**config.mk**
```make
export PLATFORM = asap7
export DESIGN_NAME = idma_eh_policy_ctrl
export DESIGN_NICKNAME = d
export VERILOG_FILES = /design/src/rtl/idma_pkg.sv /design/src/rtl/idma_eh_policy_ctrl.sv
export SDC_FILE = /design/constraint.sdc
export NUM_CORES = 1
export LEC_CHECK = 0
export ABC_CLOCK_PERIOD_IN_PS = 340
export BUFFER_PORTS_ARGS = -buffer_cell BUFx2_ASAP7_75t_R
export CORE_MARGIN = 1
export CORE_UTILIZATION = 55
export CORNER = BC
export CTS_CLUSTER_DIAMETER = 50
export DETAILED_ROUTE_END_ITERATION = 10
export GPL_ROUTABILITY_DRIVEN = 0
export PLACE_DENSITY = 0.9
export SLEW_MARGIN = 20
export SYNTH_ARGS = -nofsm -noshare
export SYNTH_HDL_FRONTEND = slang
export SYNTH_SLANG_ARGS = --single-unit
export TNS_END_PERCENT = 1
```
**constraint.sdc**
```tcl
# times in ps, capacitances in fF
create_clock -name clk_i -period 340 [get_ports clk_i]
set_input_delay 17 -clock clk_i [delete_from_list [all_inputs] [get_ports clk_i]]
set_output_delay 17 -clock clk_i [all_outputs]
set_load 10 [all_outputs]
```
**src/rtl/idma_pkg.sv**
```systemverilog
// -----------------------------------------------------------------------------
// idma_pkg
// Shared types for the iDMA error-handling policy controller.
//   eh_policy_e      : per-error-type policy (CONTINUE / ABORT / SOFTWARE).
//                      CONTINUE and ABORT double as the decision values that
//                      are sent to the error handler.
//   default_*_t      : default response, error-handling request and address
//                      types used when the controller is not given its own.
//   eh_state_e       : controller state.
// -----------------------------------------------------------------------------
package idma_pkg;

  typedef enum logic [1:0] {
    CONTINUE = 2'd0,
    ABORT    = 2'd1,
    SOFTWARE = 2'd2
  } eh_policy_e;

  typedef logic [31:0] default_addr_t;

  // Decision to the error handler: 0 = CONTINUE, 1 = ABORT.
  typedef logic [0:0] default_eh_req_t;

  // 1D response as seen by the error handler and the frontend.
  typedef struct packed {
    logic [7:0]    tag;
    logic          error;
    logic [1:0]    cause;
    logic          err_type;    // 0 read, 1 write
    default_addr_t burst_addr;
  } default_rsp_t;

  typedef enum logic [1:0] {
    ST_PASS,
    ST_FWD_ERR,
    ST_WAIT_SW,
    ST_ISSUE
  } eh_state_e;

  // Policy encodings 2 and 3 both hand the decision to software.
  function automatic logic policy_is_sw(input logic [1:0] mode);
    return mode[1];
  endfunction

endpackage

```
**src/rtl/idma_eh_policy_ctrl.sv**
```systemverilog
// -----------------------------------------------------------------------------
// idma_eh_policy_ctrl
// Sits between the iDMA error handler and the frontend. Error-free responses
// pass straight through. An error response is captured, forwarded to the
// frontend once, and then a CONTINUE/ABORT decision is sent back to the error
// handler according to the configured policy for the error type (read/write):
// fixed CONTINUE, fixed ABORT, or a software decision with optional timeout
// (timeout forces ABORT).
//
// Ports
//   clk_i, rst_i                      clock, synchronous active-high reset
//   rsp_i/rsp_valid_i/rsp_ready_o     responses from the error handler
//   rsp_o/rsp_valid_o/rsp_ready_i     responses to the frontend
//   eh_o/eh_valid_o/eh_ready_i        decision to the error handler
//   sw_eh_i/sw_eh_valid_i/sw_eh_ready_o  software decision
//   cfg_rd_mode_i, cfg_wr_mode_i      policy per error type
//   cfg_timeout_i                     software wait in cycles, 0 = forever
//   err_cnt_clr_i                     clear the error counter
//   err_cnt_o                         saturating error count
//   last_addr_o/last_cause_o/last_type_o  details of the last captured error
//   timeout_o                         last software decision timed out
//   err_irq_o                         one-cycle pulse after each capture
//   busy_o                            an error is being handled
// -----------------------------------------------------------------------------
module idma_eh_policy_ctrl
  import idma_pkg::*;
#(
  parameter int unsigned ErrCntWidth   = 16,
  parameter int unsigned TimeoutWidth  = 16,
  parameter type         idma_rsp_t    = default_rsp_t,
  parameter type         idma_eh_req_t = default_eh_req_t,
  parameter type         addr_t        = default_addr_t
) (
  input  logic                    clk_i,
  input  logic                    rst_i,

  input  idma_rsp_t               rsp_i,
  input  logic                    rsp_valid_i,
  output logic                    rsp_ready_o,

  output idma_rsp_t               rsp_o,
  output logic                    rsp_valid_o,
  input  logic                    rsp_ready_i,

  output idma_eh_req_t            eh_o,
  output logic                    eh_valid_o,
  input  logic                    eh_ready_i,

  input  idma_eh_req_t            sw_eh_i,
  input  logic                    sw_eh_valid_i,
  output logic                    sw_eh_ready_o,

  input  logic [1:0]              cfg_rd_mode_i,
  input  logic [1:0]              cfg_wr_mode_i,
  input  logic [TimeoutWidth-1:0] cfg_timeout_i,
  input  logic                    err_cnt_clr_i,

  output logic [ErrCntWidth-1:0]  err_cnt_o,
  output addr_t                   last_addr_o,
  output logic [1:0]              last_cause_o,
  output logic                    last_type_o,
  output logic                    timeout_o,
  output logic                    err_irq_o,
  output logic                    busy_o
);

  eh_state_e               r_state,   w_state;
  idma_rsp_t               r_rsp;
  idma_eh_req_t            r_eh,      w_eh;
  logic [TimeoutWidth-1:0] r_timer,   w_timer;
  logic                    r_timeout, w_timeout;
  logic [ErrCntWidth-1:0]  r_err_cnt, w_err_cnt;
  logic                    r_irq;
  addr_t                   r_last_addr;
  logic [1:0]              r_last_cause;
  logic                    r_last_type;
  logic                    w_capture;
  logic [1:0]              w_policy;

  // NOTE: every signal written here gets a default first; a path that skips
  // an assignment would otherwise infer a latch.
  always_comb begin
    w_state     = r_state;
    w_eh        = r_eh;
    w_timer     = r_timer;
    w_timeout   = r_timeout;
    w_capture   = 1'b0;
    rsp_o       = rsp_i;
    rsp_valid_o = rsp_valid_i;
    rsp_ready_o = rsp_ready_i;
    // The captured error type selects which policy applies.
    w_policy    = r_last_type ? cfg_wr_mode_i : cfg_rd_mode_i;

    unique case (r_state)
      ST_PASS: begin
        if (rsp_valid_i && rsp_i.error) begin
          // Swallow the error here; it is replayed from r_rsp next state.
          rsp_valid_o = 1'b0;
          rsp_ready_o = 1'b1;
          w_capture   = 1'b1;
          w_state     = ST_FWD_ERR;
        end
      end

      ST_FWD_ERR: begin
        rsp_o       = r_rsp;
        rsp_valid_o = 1'b1;
        rsp_ready_o = 1'b0;
        if (rsp_ready_i) begin
          // Policy is frozen here; later config changes do not apply.
          if (policy_is_sw(w_policy)) begin
            w_timer = '0;
            w_state = ST_WAIT_SW;
          end else begin
            w_eh    = w_policy[0] ? idma_eh_req_t'(ABORT) : idma_eh_req_t'(CONTINUE);
            w_state = ST_ISSUE;
          end
        end
      end

      ST_WAIT_SW: begin
        rsp_valid_o = 1'b0;
        rsp_ready_o = 1'b0;
        if (sw_eh_valid_i) begin
          // A software answer in the expiry cycle still wins.
          w_eh      = sw_eh_i;
          w_timeout = 1'b0;
          w_state   = ST_ISSUE;
        end else if (cfg_timeout_i != '0) begin
          if (r_timer == cfg_timeout_i - TimeoutWidth'(1)) begin
            w_eh      = idma_eh_req_t'(ABORT);
            w_timeout = 1'b1;
            w_state   = ST_ISSUE;
          end else begin
            w_timer = r_timer + TimeoutWidth'(1);
          end
        end
      end

      ST_ISSUE: begin
        rsp_valid_o = 1'b0;
        rsp_ready_o = 1'b0;
        if (eh_ready_i) w_state = ST_PASS;
      end

      default: w_state = ST_PASS;
    endcase

    // A clear coinciding with a new error still counts that error.
    w_err_cnt = r_err_cnt;
    if (w_capture) begin
      if (err_cnt_clr_i)    w_err_cnt = ErrCntWidth'(1);
      else if (~&r_err_cnt) w_err_cnt = r_err_cnt + ErrCntWidth'(1);
    end else if (err_cnt_clr_i) begin
      w_err_cnt = '0;
    end
  end

  // NOTE: sequential state uses non-blocking assignments so every register
  // samples the pre-edge value of every other.
  always_ff @(posedge clk_i) begin
    if (rst_i) begin
      r_state      <= ST_PASS;
      r_timer      <= '0;
      r_timeout    <= 1'b0;
      r_err_cnt    <= '0;
      r_irq        <= 1'b0;
      r_last_addr  <= '0;
      r_last_cause <= '0;
      r_last_type  <= 1'b0;
    end else begin
      r_state   <= w_state;
      r_timer   <= w_timer;
      r_timeout <= w_timeout;
      r_err_cnt <= w_err_cnt;
      r_irq     <= w_capture;
      if (w_capture) begin
        r_last_addr  <= rsp_i.burst_addr;
        r_last_cause <= rsp_i.cause;
        r_last_type  <= rsp_i.err_type;
      end
    end
  end

  // NOTE: payload registers carry no reset; they are only observed while
  // qualified by a valid that is itself reset.
  always_ff @(posedge clk_i) begin
    r_eh <= w_eh;
    if (w_capture) r_rsp <= rsp_i;
  end

  assign eh_o          = r_eh;
  assign eh_valid_o    = (r_state == ST_ISSUE);
  assign sw_eh_ready_o = (r_state == ST_WAIT_SW);
  assign busy_o        = (r_state != ST_PASS);
  assign err_cnt_o     = r_err_cnt;
  assign last_addr_o   = r_last_addr;
  assign last_cause_o  = r_last_cause;
  assign last_type_o   = r_last_type;
  assign timeout_o     = r_timeout;
  assign err_irq_o     = r_irq;

endmodule

```
**asap7_excerpts/config.mk**
```make
# Some lines of asap7/config.mk
# A value set with ?= is a default, which the design's own settings replace.
export DONT_USE_CELLS          = *x1p*_ASAP7* *xp*_ASAP7*
export DONT_USE_CELLS          += SDF* ICG*
export IO_PLACER_H             ?= M4
export IO_PLACER_V             ?= M5
export MIN_ROUTING_LAYER       ?= M2
export MIN_CLK_ROUTING_LAYER   ?= M4
export MAX_ROUTING_LAYER       ?= M7
```
**asap7_excerpts/tech.lef**
```lef
# Some lines of asap7/lef/asap7_tech_1x_201209.lef
LAYER M2
  TYPE ROUTING ;
  DIRECTION HORIZONTAL ;
  WIDTH 0.018 ;
  PITCH 0.045 0.036 ;
END M2
LAYER M3
  TYPE ROUTING ;
  DIRECTION VERTICAL ;
  PITCH 0.036 ;
  WIDTH 0.018 ;
END M3
LAYER M4
  TYPE ROUTING ;
  DIRECTION HORIZONTAL ;
  PITCH 0.048 ;
  WIDTH 0.024 ;
END M4
LAYER M5
  TYPE ROUTING ;
  DIRECTION VERTICAL ;
  PITCH 0.048 ;
  WIDTH 0.024 ;
END M5
LAYER M6
  TYPE ROUTING ;
  DIRECTION HORIZONTAL ;
  PITCH 0.064 ;
  WIDTH 0.032 ;
END M6
LAYER M7
  TYPE ROUTING ;
  DIRECTION VERTICAL ;
  PITCH 0.064 ;
  WIDTH 0.032 ;
  TYPE ROUTING ;
  DIRECTION VERTICAL ;
END M7
# Some lines of asap7/lef/asap7sc7p5t_28_R_1x_220121a.lef
SITE asap7sc7p5t
  CLASS CORE ;
  SIZE 0.054 BY 0.270 ;
END asap7sc7p5t
```
**asap7_excerpts/setRC.tcl**
```tcl
# Some lines of asap7/setRC.tcl
# kohm/um and fF/um, for estimates until the routed wires are extracted.
set_layer_rc -layer M2 -resistance 4.62311E-02 -capacitance 1.84542E-01
set_layer_rc -layer M3 -resistance 3.63251E-02 -capacitance 1.53955E-01
set_layer_rc -layer M4 -resistance 2.03083E-02 -capacitance 1.89434E-01
set_layer_rc -layer M5 -resistance 1.93005E-02 -capacitance 1.71593E-01
set_layer_rc -layer M6 -resistance 1.18619E-02 -capacitance 1.76146E-01
set_layer_rc -layer M7 -resistance 1.25311E-02 -capacitance 1.47030E-01
set_wire_rc -signal -resistance 3.23151E-02 -capacitance 1.73323E-01
set_wire_rc -clock -resistance 5.13971E-02 -capacitance 1.44549E-01
```
**asap7_excerpts/cells.lib**
```liberty
/* An excerpt, not the whole library; the values are those that the flow read. It holds, for a
   selection of cell families, the type with the most instances after synthesis of the first run. It
   also covers part of the worst setup path after layout of the first run. Delay tables are given
   for some arcs of that path. Where several tables fit an arc's edges, the slowest sets its delay;
   tables that set no delay on this path are left out. Units and nominal conditions, the same in
   each file, are given once. Everything else is left out. */
/* asap7/lib/NLDM/asap7sc7p5t_AO_RVT_FF_nldm_211120.lib.gz */
library (asap7sc7p5t_AO_RVT_FF_nldm_211120) {
  delay_model : table_lookup;
  capacitive_load_unit (1,ff);
  leakage_power_unit : "1pW";
  time_unit : "1ps";
  voltage_unit : "1V";
  nom_temperature : 0;
  nom_voltage : 0.77;
  operating_conditions (PVT_0P77V_0C) {
    process : 1;
    temperature : 0;
    voltage : 0.77;
  }
  lu_table_template (delay_template_7x7_x1) {
    variable_1 : input_net_transition;
    variable_2 : total_output_net_capacitance;
  }
  cell (AO21x1_ASAP7_75t_R) {
    area : 0.08748;
    leakage_power () {
      value : 82.0151;
    }
    pin (Y) {
      direction : output;
      function : "(A1 * A2) + (B)";
      max_capacitance : 46.08;
      timing () {
        related_pin : "B";
        timing_sense : positive_unate;
        timing_type : combinational;
        when : "(!A1 * A2)";
        cell_fall (delay_template_7x7_x1) {
          index_1 ("5, 10, 20, 40, 80, 160, 320");
          index_2 ("0.72, 1.44, 2.88, 5.76, 11.52, 23.04, 46.08");
          values ( \
            "14.9859, 17.1689, 20.9613, 27.8794, 41.2786, 67.9014, 121.083", \
            "16.1007, 18.2854, 22.0666, 28.9953, 42.4014, 69.0261, 122.209", \
            "18.1893, 20.3957, 24.1997, 31.1317, 44.5267, 71.1549, 124.335", \
            "21.4145, 23.7052, 27.5874, 34.5734, 48.0512, 74.688, 127.859", \
            "26.231, 28.6314, 32.6428, 39.769, 53.2913, 80.0352, 133.199", \
            "33.7709, 36.3984, 40.5847, 47.8101, 61.3779, 88.0961, 141.433", \
            "45.2899, 48.1824, 52.787, 60.49, 74.245, 101.124, 154.347" \
          );
        }
      }
    }
    pin (A1) {
      direction : input;
      capacitance : 0.620008;
    }
    pin (A2) {
      direction : input;
      capacitance : 0.634173;
    }
    pin (B) {
      direction : input;
      capacitance : 0.634463;
    }
  }
}
/* asap7/lib/NLDM/asap7sc7p5t_INVBUF_RVT_FF_nldm_220122.lib.gz */
library (asap7sc7p5t_INVBUF_RVT_FF_nldm_211120) {
  cell (INVx1_ASAP7_75t_R) {
    area : 0.04374;
    leakage_power () {
      value : 32.6162;
    }
    pin (Y) {
      direction : output;
      function : "!A";
      max_capacitance : 46.08;
    }
    pin (A) {
      direction : input;
      capacitance : 0.683716;
    }
  }
}
/* asap7/lib/NLDM/asap7sc7p5t_SIMPLE_RVT_FF_nldm_211120.lib.gz */
library (asap7sc7p5t_SIMPLE_RVT_FF_nldm_250407) {
  lu_table_template (delay_template_7x7) {
    variable_1 : input_net_transition;
    variable_2 : total_output_net_capacitance;
  }
  cell (NOR2x1_ASAP7_75t_R) {
    area : 0.08748;
    cell_leakage_power : 45.8729;
    leakage_power () {
      value : 45.8729;
    }
    pin (Y) {
      direction : output;
      function : "(!A * !B)";
      max_capacitance : 46.08;
      timing () {
        related_pin : "B";
        timing_sense : negative_unate;
        timing_type : combinational;
        cell_fall (delay_template_7x7) {
          index_1 ("5, 10, 20, 40, 80, 160, 320");
          index_2 ("0.72, 1.44, 2.88, 5.76, 11.52, 23.04, 46.08");
          values ( \
            "5.76459, 7.58798, 11.061, 17.8188, 31.1867, 57.8425, 111.108", \
            "7.09374, 9.07232, 12.5792, 19.3799, 32.7821, 59.4597, 112.744", \
            "8.81029, 11.4265, 15.6103, 22.5113, 35.9617, 62.696, 115.993", \
            "11.1162, 14.5169, 20.0074, 28.5541, 42.3803, 69.1332, 122.453", \
            "14.1667, 18.6409, 25.8586, 37.1815, 54.4579, 82.1005, 135.469", \
            "18.2503, 24.149, 33.5791, 48.4299, 71.3225, 106.142, 161.47", \
            "23.5388, 31.4111, 43.8414, 63.4648, 93.5587, 139.744, 209.659" \
          );
        }
      }
    }
    pin (A) {
      direction : input;
      capacitance : 1.08944;
    }
    pin (B) {
      direction : input;
      capacitance : 1.10419;
    }
  }
}
/* asap7/lib/NLDM/asap7sc7p5t_SEQ_RVT_FF_nldm_220123.lib */
library (asap7sc7p5t_SEQ_RVT_FF_nldm_220123) {
  lu_table_template (delay_template_7x7) {
    variable_1 : input_net_transition;
    variable_2 : total_output_net_capacitance;
  }
  cell (DFFHQNx1_ASAP7_75t_R) {
    area : 0.2916;
    leakage_power () {
      value : 150.698;
    }
    pin (QN) {
      direction : output;
      function : "IQN";
      max_capacitance : 46.08;
      timing () {
        related_pin : "CLK";
        timing_sense : non_unate;
        timing_type : rising_edge;
        cell_rise (delay_template_7x7) {
          index_1 ("5, 10, 20, 40, 80, 160, 320");
          index_2 ("0.72, 1.44, 2.88, 5.76, 11.52, 23.04, 46.08");
          values ( \
            "33.7549, 37.0862, 42.5329, 51.6495, 67.6078, 98.0141, 158.312", \
            "35.3278, 38.6193, 44.0722, 53.2093, 69.1807, 99.5755, 159.863", \
            "37.8917, 41.225, 46.6707, 55.7888, 71.7458, 102.15, 162.447", \
            "41.5975, 44.9369, 50.3807, 59.4977, 75.4545, 105.863, 166.15", \
            "46.4214, 49.7606, 55.2055, 64.3239, 80.2705, 110.691, 170.977", \
            "52.6827, 56.0193, 61.4665, 70.5944, 86.5556, 116.977, 177.287", \
            "60.1412, 63.481, 68.9239, 78.0464, 94.0076, 124.42, 184.711" \
          );
        }
      }
    }
    pin (CLK) {
      direction : input;
      capacitance : 0.52201;
    }
    pin (D) {
      direction : input;
      capacitance : 0.62135;
    }
    ff (IQN,IQNN) {
      clocked_on : "CLK";
      next_state : "!D";
    }
  }
}
```
## The excerpt's cells in the synthesized netlist of the first run

Cells by type:

| cell | count | area of all instances (um2) |
|---|---|---|
| DFFHQNx1 | 116 | 33.826 |
| NOR2x1 | 100 | 8.748 |
| INVx1 | 93 | 4.068 |
| AO21x1 | 77 | 6.736 |
| other types (34) | 307 | 34.875 |
| all cells | 693 | 88.253 |

## Slew, load and delay along the final worst setup path of the first run

Loads are pin plus wire capacitance. Wire resistance can move a delay away from a plain table lookup.

| start of the path | value |
|---|---|
| kind | register to output |
| clock arrival at the launching flip-flop | 60.6 ps |

Arc by arc:

| cell | timing arc | transitions | input wire delay (ps) | input transition (ps) | load (fF) | cell delay (ps) | output arrival (ps) |
|---|---|---|---|---|---|---|---|
| DFFHQNx1 | CLK -> QN | rise -> rise | 0.0 | 11.0 | 8.73 | 61.3 | 121.8 |
| INVx1 | A -> Y | rise -> fall | 1.0 | 61.3 | 4.91 | 28.6 | 151.4 |
| NAND2x2 | B -> Y | fall -> rise | 0.3 | 39.0 | 24.01 | 46.5 | 198.1 |
| BUFx6f | A -> Y | rise -> rise | 1.9 | 85.9 | 32.98 | 33.3 | 233.2 |
| NOR2x1 | B -> Y | rise -> fall | 12.0 | 54.8 | 1.11 | 14.3 | 259.5 |
| AO21x1 | B -> Y | fall -> fall | 0.1 | 16.8 | 0.82 | 17.8 | 277.4 |
| BUFx2 | A -> Y | fall -> fall | 0.1 | 8.6 | 10.49 | 25.2 | 302.7 |

| end of the path | value |
|---|---|
| data arrival time | 304.4 ps |
| data required time | 323.0 ps |
| setup slack | 18.6 ps |

==> results of run 1 <==
[metrics by stage]
step / total power [µW] / worst slack [ps] / util (%) / area (µm²)
final: 2160 / 18.6 / 75.6 / 119
after global routing: 2200 / 8.57 / 75.6 / 119
after CTS: 2140 / 24.2 / 75.5 / 119
after detailed placement: 1400 / 40.1 / 64.6 / 101
after global placement: 1400 / 42.1 / 64.6 / 101
after floorplan: 1270 / 60.8 / - / 88.3
[final timing paths]
check,to,startpoint,depth (start not counted)
worst min-delay path,timeout_o,sw_eh_valid_i,5
worst max-delay path,rsp_o[9],r_state[0],6
worst max register to register,r_timer[8],r_timer[1],8
worst min register to register,r_rsp[35],r_rsp[35],1
[area by class of cell]
type	count	area, µm²
Clock inverter	10	1.15
Timing Repair Buffer	334	24.6
Fill cell	620	38.3
Clock buffer	22	5.03
Sequential cell	116	33.8
Inverter	94	4.13
Tap cell	92	2.68
Multi-Input combinational cell	444	47.3
[layer usage]
layer	wire [µm]	track usage [%]
M3	1190	28.5
M4	296	5.88
M6	0	0
M2	760	26.3
M5	120	4.64
M7	0	0
[layout by cell type, fill, tap and decap left out, drive strengths merged, types with 2 or more instances in the layout]
cell	n
AND2	13
AND3	12
AND5	3
AO21	77
AO221	3
AO32	15
AOI21	40
AOI211	36
BUF	356
DFFHQN	116
INV	103
NAND2	16
NOR2	100
NOR3	2
OA21	18
OA211	7
OA31	2
OAI21	9
OAI22	2
OR2	18
OR3	31
OR4	12
OR5	12
XNOR2	11
XOR2	4
[worst reg2reg max path, stage delays in order (launching register included)]
cell,delay [ps]
DFFHQNx1,53
XNOR2x2,31
OR4x1,25
AO32x1,22
OR5x1,36
OR5x2,45
NAND2x2,27
AO21x1,24
AO32x2,20
[repair_timing]
action | in CTS | in global routing
hold endpoints to repair | 91 | 2
hold buffers | 151 | 2
resized for setup | 0 | 0
setup buffers | 0 | 0
setup endpoints to repair | 0 | 0
[cells by family (layout without fill, tap and decap cells)]
group | Yosys count | after routing
AND/OR/NAND/NOR | 220 | 220
buffers and inverters | 133 | 460
AO/OA/AOI/OAI | 209 | 209
XOR/XNOR | 15 | 15
flip-flops | 116 | 116
[flip-flops by register name, indices dropped and copies added, names as in the netlist]
signal	flops
eh_o	1
err_cnt_o	16
err_irq_o	1
last_addr_o	32
last_cause_o	2
last_type_o	1
r_rsp	44
r_state	2
r_timer	16
timeout_o	1
[power by group through the flow]
stage / Combinational (µW) / Sequential (µW) / Clock [µW]
detailed placement: 662 / 739 / 0
global route: 750 / 734 / 721
CTS: 715 / 726 / 697
global placement: 658 / 739 / 0
floorplan: 540 / 730 / 0
finish: 731 / 730 / 702
==> results.py, run 1 <==
metrics = {
    "clock_tree": {
        "clock-root-buffer": "BUFx4",
        "clk_pin_slew_ps": 11,
        "clockBufferDepth": 2,
        "htreeDepth": 4,
        "clock_latency_ps": 61,
        "cts-buffers-inserted": 17,
        "clock_sinks": 116,
        "cts_tree": "done",
    },
    "worst_setup_path": {
        "slowest_delay_ps": 61,
        "cp_max_fo": 32,
        "path_class": "register to output port",
        "path_buf_inv": 3,
        "r2r_slack_ps": 45,
        "cp-end-kind": "output port",
        "cp_top_family": "buffers and inverters",
        "critPathLaunchType": "register",
        "arrival_ps": 304,
        "path_cells": "INVx1 > NAND2x2 > BUFx6f > NOR2x1 > AO21x1 > BUFx2",
        "required_ps": 323,
        "slowest_stage": "DFFHQNx1",
    },
    "synth": {
        "synth_comb_area_leader": "compound AO/OA/AOI/OAI gates",
        "synthAdderAreaFrac_pct": 0,
        "async_flop_share_pct": 0,
        "synth.area.top_cells": "DFFHQNx1 (38%), NOR2x1 (9.9%), AO21x1 (7.6%), AOI211x1 (7.1%), AOI21x1 (5.3%)",
        "synth_top_area_share_pct": 38.3,
        "netlist_top_cells_count": "DFFHQNx1 (116), NOR2x1 (100), INVx1 (93)",
        "ys_seq_area_share_pct": 38.3,
        "synth_compound_area_share_pct": 27.6,
        "ys_types": 38,
        "avgSynthCellArea_um2": 0.127,
        "synth_fp_nets": 765,
        "yosysWarningCount": 1,
        "yosys.area_share.xor_xnor_pct": 2.73,
        "synth_seq_cells": 116,
        "synthSimpleGateAreaFrac_pct": 23.1,
        "synth_top_area_cell": "DFFHQNx1",
        "synth_ff_type": "DFFHQNx1",
        "synth_area_um2": 88.3,
        "synth_most_common_cell": "DFFHQNx1",
        "syn_inst": 693,
    },
    "global_routing": {
        "grt_max_degree": 71,
        "grt_pass1_wl_mm": 3.66,
        "grt-ovfl-total": 0,
        "grt_usage_pct": 13.4,
        "first_global_vias": 7481,
    },
    "power": {
        "powerDensity_nw_per_um2": 18200,
        "clockPowerShare_pct": 32.4,
        "leakage_uw": 0.0699,
        "intPower_uw": 1350,
        "switching_share_pct": 37.7,
        "switching_power_uw": 816,
        "peakVddDrop_mv": 5.85,
        "combPwrFrac_pct": 33.8,
        "pwr-share-seq_pct": 33.8,
    },
    "timing": {
        "fmax_mhz": 3110,
        "setup_violations": 0,
        "drv_slew": 0,
        "skew_ps": 4.21,
        "hold_viol": 0,
        "worstMarginPinSlew_ps": 123,
        "rsz0062_at_grt": "false",
        "tns_ps": 0,
        "max-slew-margin-rel_pct": 61.7,
        "finalCriticalPeriod_ps": 321,
        "layout_worst_path_cycle_share_pct": 94.5,
        "whs_ps": 4.67,
    },
    "routing": {
        "vias": 7834,
        "routed_wl_mm": 2.37,
        "drc": 0,
        "drt_iter0_markers": 179,
        "drtPass1Iterations": 4,
        "via_per_inst": 7.04,
        "ant_nets": 0,
        "wire_per_inst_um": 2.13,
    },
    "floorplan": {
        "fp.dieH_um": 14.7,
        "fp.dieArea_um2": 215,
        "core_area_um2": 157,
        "fp.dieW_um": 14.7,
        "rows": 46,
        "io_pins": 175,
        "start_util_pct": 56.2,
    },
    "placed_design": {
        "port_buffers": 174,
        "dp_hpwl_mm": 1.36,
        "post-place-cells": 927,
    },
    "status": {
        "status": "finished, final reports clean",
    },
    "finish": {
        "nets": 1079,
        "drive_above_1_share_pct": 45.3,
        "antenna_cells": 0,
        "syn2layout_area_growth_pct": 34.4,
        "layout.cells.non_filler": 1112,
    },
    "worst_hold_path": {
        "worstHoldPathType": "input pin to register",
    },
    "run": {
        "cap_violations": 0,
    },
}
(Power assumes the default switching activity.)
==> run 2: changes to the inputs <==
--- a/config.mk
+++ b/config.mk
@@ -5,15 +5,16 @@
 export SDC_FILE = /design/constraint.sdc
 export NUM_CORES = 1
 export LEC_CHECK = 0
+export ABC_AREA = 1
 export ABC_CLOCK_PERIOD_IN_PS = 340
 export BUFFER_PORTS_ARGS = -buffer_cell BUFx2_ASAP7_75t_R
 export CORE_MARGIN = 1
-export CORE_UTILIZATION = 55
+export CORE_UTILIZATION = 56
 export CORNER = BC
 export CTS_CLUSTER_DIAMETER = 50
 export DETAILED_ROUTE_END_ITERATION = 10
 export GPL_ROUTABILITY_DRIVEN = 0
-export PLACE_DENSITY = 0.9
+export PLACE_DENSITY = 0.83
 export SLEW_MARGIN = 20
 export SYNTH_ARGS = -nofsm -noshare
 export SYNTH_HDL_FRONTEND = slang
==> run 2 against run 1 <==
  * Fmax grew 6.0%
  * Via count grew 1.6%
  * Worst setup slack gained 18 ps
  * Synthesized cell count grew 21%
  * Register-to-register slack gained 13 ps
  * First-iteration DRC count shrank 16%
  * Clock-buffer cell count grew 3
  * Clock skew shrank 0.51 ps
  * Non-clock buffer count shrank 41
  * Critical path depth grew 1
  * Die area grew 7.8%
==> results.py, run 2 <==
metrics = {
    "timing": {
        "setup_violations": 0,
        "worstMarginPinSlew_ps": 120,
        "tns_ps": 0,
        "fmax_mhz": 3300,
        "hold_viol": 0,
        "layout_worst_path_cycle_share_pct": 89.2,
        "max-slew-margin-rel_pct": 62.4,
        "skew_ps": 3.71,
        "rsz0062_at_grt": "false",
        "drv_slew": 0,
        "finalCriticalPeriod_ps": 303,
    },
    "finish": {
        "layout_commonest_cell": "BUFx2",
        "drive_above_1_share_pct": 39.9,
        "top_register": "r_rsp",
        "nets": 1183,
        "seq_area_um2": 33.8,
        "antenna_cells": 0,
        "fillers": 806,
        "syn2layout_area_growth_pct": 28.9,
        "multiInputGateArea_um2": 54.9,
        "most-common-layout-cells": "BUFx2 (283), INVx1 (139), DFFHQNx1 (116)",
        "largest_register_ffs": 44,
    },
    "floorplan": {
        "rows": 48,
        "start_util_pct": 57.4,
        "fp.dieW_um": 15.2,
        "io_pins": 175,
        "fp.dieH_um": 15.2,
        "fp.dieArea_um2": 232,
        "core_area_um2": 171,
    },
    "global_routing": {
        "grt_max_degree": 67,
        "first_global_vias": 7785,
        "grt_usage_pct": 11.9,
        "grt_pass1_wl_mm": 3.57,
        "grt-ovfl-total": 0,
    },
    "worst_hold_path": {
        "min_from": "rsp_i[41]",
        "min_path_cells": 5,
        "hold_end": "r_rsp[41]",
        "worstHoldPathType": "input pin to register",
    },
    "synth": {
        "synth_area_um2": 98.0,
        "netlist_top_cells_count": "INVx1 (139), DFFHQNx1 (116), NOR2x1 (110)",
        "ys_seq_area_share_pct": 34.5,
        "synth_top_area_share_pct": 34.5,
        "synth_seq_cells": 116,
        "synth_most_common_cell": "INVx1",
        "syn_inst": 840,
        "synth.area.top_cells": "DFFHQNx1 (35%), NOR2x1 (9.8%), AO21x1 (9.7%), INVx1 (6.2%), OAI21x1 (5.2%)",
        "synth_fp_nets": 912,
        "synth_top_area_cell": "DFFHQNx1",
        "avgSynthCellArea_um2": 0.117,
        "yosysWarningCount": 1,
        "synth_ff_type": "DFFHQNx1",
        "async_flop_share_pct": 0,
        "ys_types": 30,
    },
    "routing": {
        "vias": 7957,
        "wire_per_inst_um": 1.83,
        "ant_nets": 0,
        "drt_iter0_markers": 150,
        "drc": 0,
        "routed_wl_mm": 2.23,
        "drtPass1Iterations": 4,
        "via_per_inst": 6.52,
    },
    "placed_design": {
        "port_buffers": 174,
        "dp_hpwl_mm": 1.44,
    },
    "worst_setup_path": {
        "critPathLaunchType": "register",
        "slowest_stage": "DFFHQNx1",
        "path_cells": "INVx1 > NOR2x1 > INVx1 > BUFx3 > NOR2x1 > AO21x1 > BUFx2",
        "arrival_ps": 286,
        "r2r-end": "err_cnt_o[2]",
        "rr_startpoint": "err_cnt_o[0]",
        "cp-startpoint": "r_state[1]",
        "cp-end-kind": "output port",
        "r2r_slack_ps": 58,
        "cp_max_fo": 53,
        "path_buf_inv": 4,
        "reg2regPathDepth": 10,
        "path_class": "register to output port",
        "slowest_delay_ps": 53,
        "cp_top_family": "buffers and inverters",
        "required_ps": 323,
    },
    "clock_tree": {
        "clock_sinks": 116,
        "post-cts-setup-buffer-count": 0,
        "clock_latency_ps": 61,
        "clockBufferDepth": 2,
        "clk_pin_slew_ps": 14,
        "clock-root-buffer": "BUFx4",
        "cts_resized": 0,
        "cts-buffers-inserted": 17,
        "cts_tree": "done",
        "htreeDepth": 4,
    },
    "status": {
        "status": "finished, final reports clean",
    },
    "power": {
        "fin_total_pwr_uw": 3110,
        "leakage_uw": 0.0785,
        "peakVddDrop_mv": 9.11,
        "powerDensity_nw_per_um2": 24600,
    },
    "run": {
        "cap_violations": 0,
    },
}
-- run 2: timing repair --
action,in CTS,in global routing
hold endpoints to repair,98,0
endpoints found under the setup margin,0,0
hold buffers,109,0
-- run 2: routing by layer --
| layer | vias to the layer above | GRT usage, % | routed length [µm] |
|---|---|---|---|
| M7 | - | 0 | 0 |
| M6 | 0 | 0 | 0 |
| M5 | 0 | 3.90 | 109 |
| M4 | 114 | 4.84 | 245 |
| M3 | 499 | 24.9 | 1110 |
| M2 | 4136 | 24.1 | 764 |
| M1 | 3208 | - | - |
-- run 2: tightest hold or removal path, delay by kind of cell --
kind | cells | cell delay (ps)
buffers and inverters | 4 | 47
AOI/OAI and AO/OA | 1 | 13
-- run 2: area by class of cell --
cell class / instances / area share [%]
multi-input combinational: 544 / 43.4
sequential: 116 / 26.8
timing repair buffer: 293 / 17.1
inverter: 139 / 4.81
clock buffer: 25 / 4.77
tap: 96 / 2.22
clock inverter: 7 / 0.889
-- run 2: report_power, final --
| part | leakage (µW) | internal [µW] | switching [µW] |
|---|---|---|---|
| clock | 0.00646 | 522 | 257 |
| sequential | 0.0186 | 765 | 78.0 |
| combinational | 0.0534 | 513 | 974 |
-- run 2: through the flow --
step	utilization (%)	hold slack, ps	instances	area, µm²	setup WS, ps
after floorplan	-	20.6	840	98.0	66.3
after global placement	65.1	33.6	1079	111	64.0
after detailed placement	65.1	33.7	1079	111	58.1
after CTS	74.0	2.56	1220	126	41.1
after global routing	74.0	1.98	1220	126	27.3
final	74.0	3.01	1220	126	36.8
-- run 2: worst max-delay path by stage --
stage	depth (start not counted)	endpoint	slack, ps
after CTS	7	rsp_o[35]	41
final	7	rsp_o[41]	37
after floorplan	11	err_cnt_o[8]	66
after global placement	10	err_cnt_o[0]	64
after global routing	7	rsp_o[41]	27
after detailed placement	10	err_cnt_o[1]	58
-- run 2: kinds of logic after synthesis --
logic type	count (synthesis)	share of synthesized area [%]
DFF	116	34.5
and+or+nand+nor	296	29.2
buffers and inverters	180	9.54
xor gates and xnor gates	18	2.96
AOI/OAI and AO/OA	230	23.7
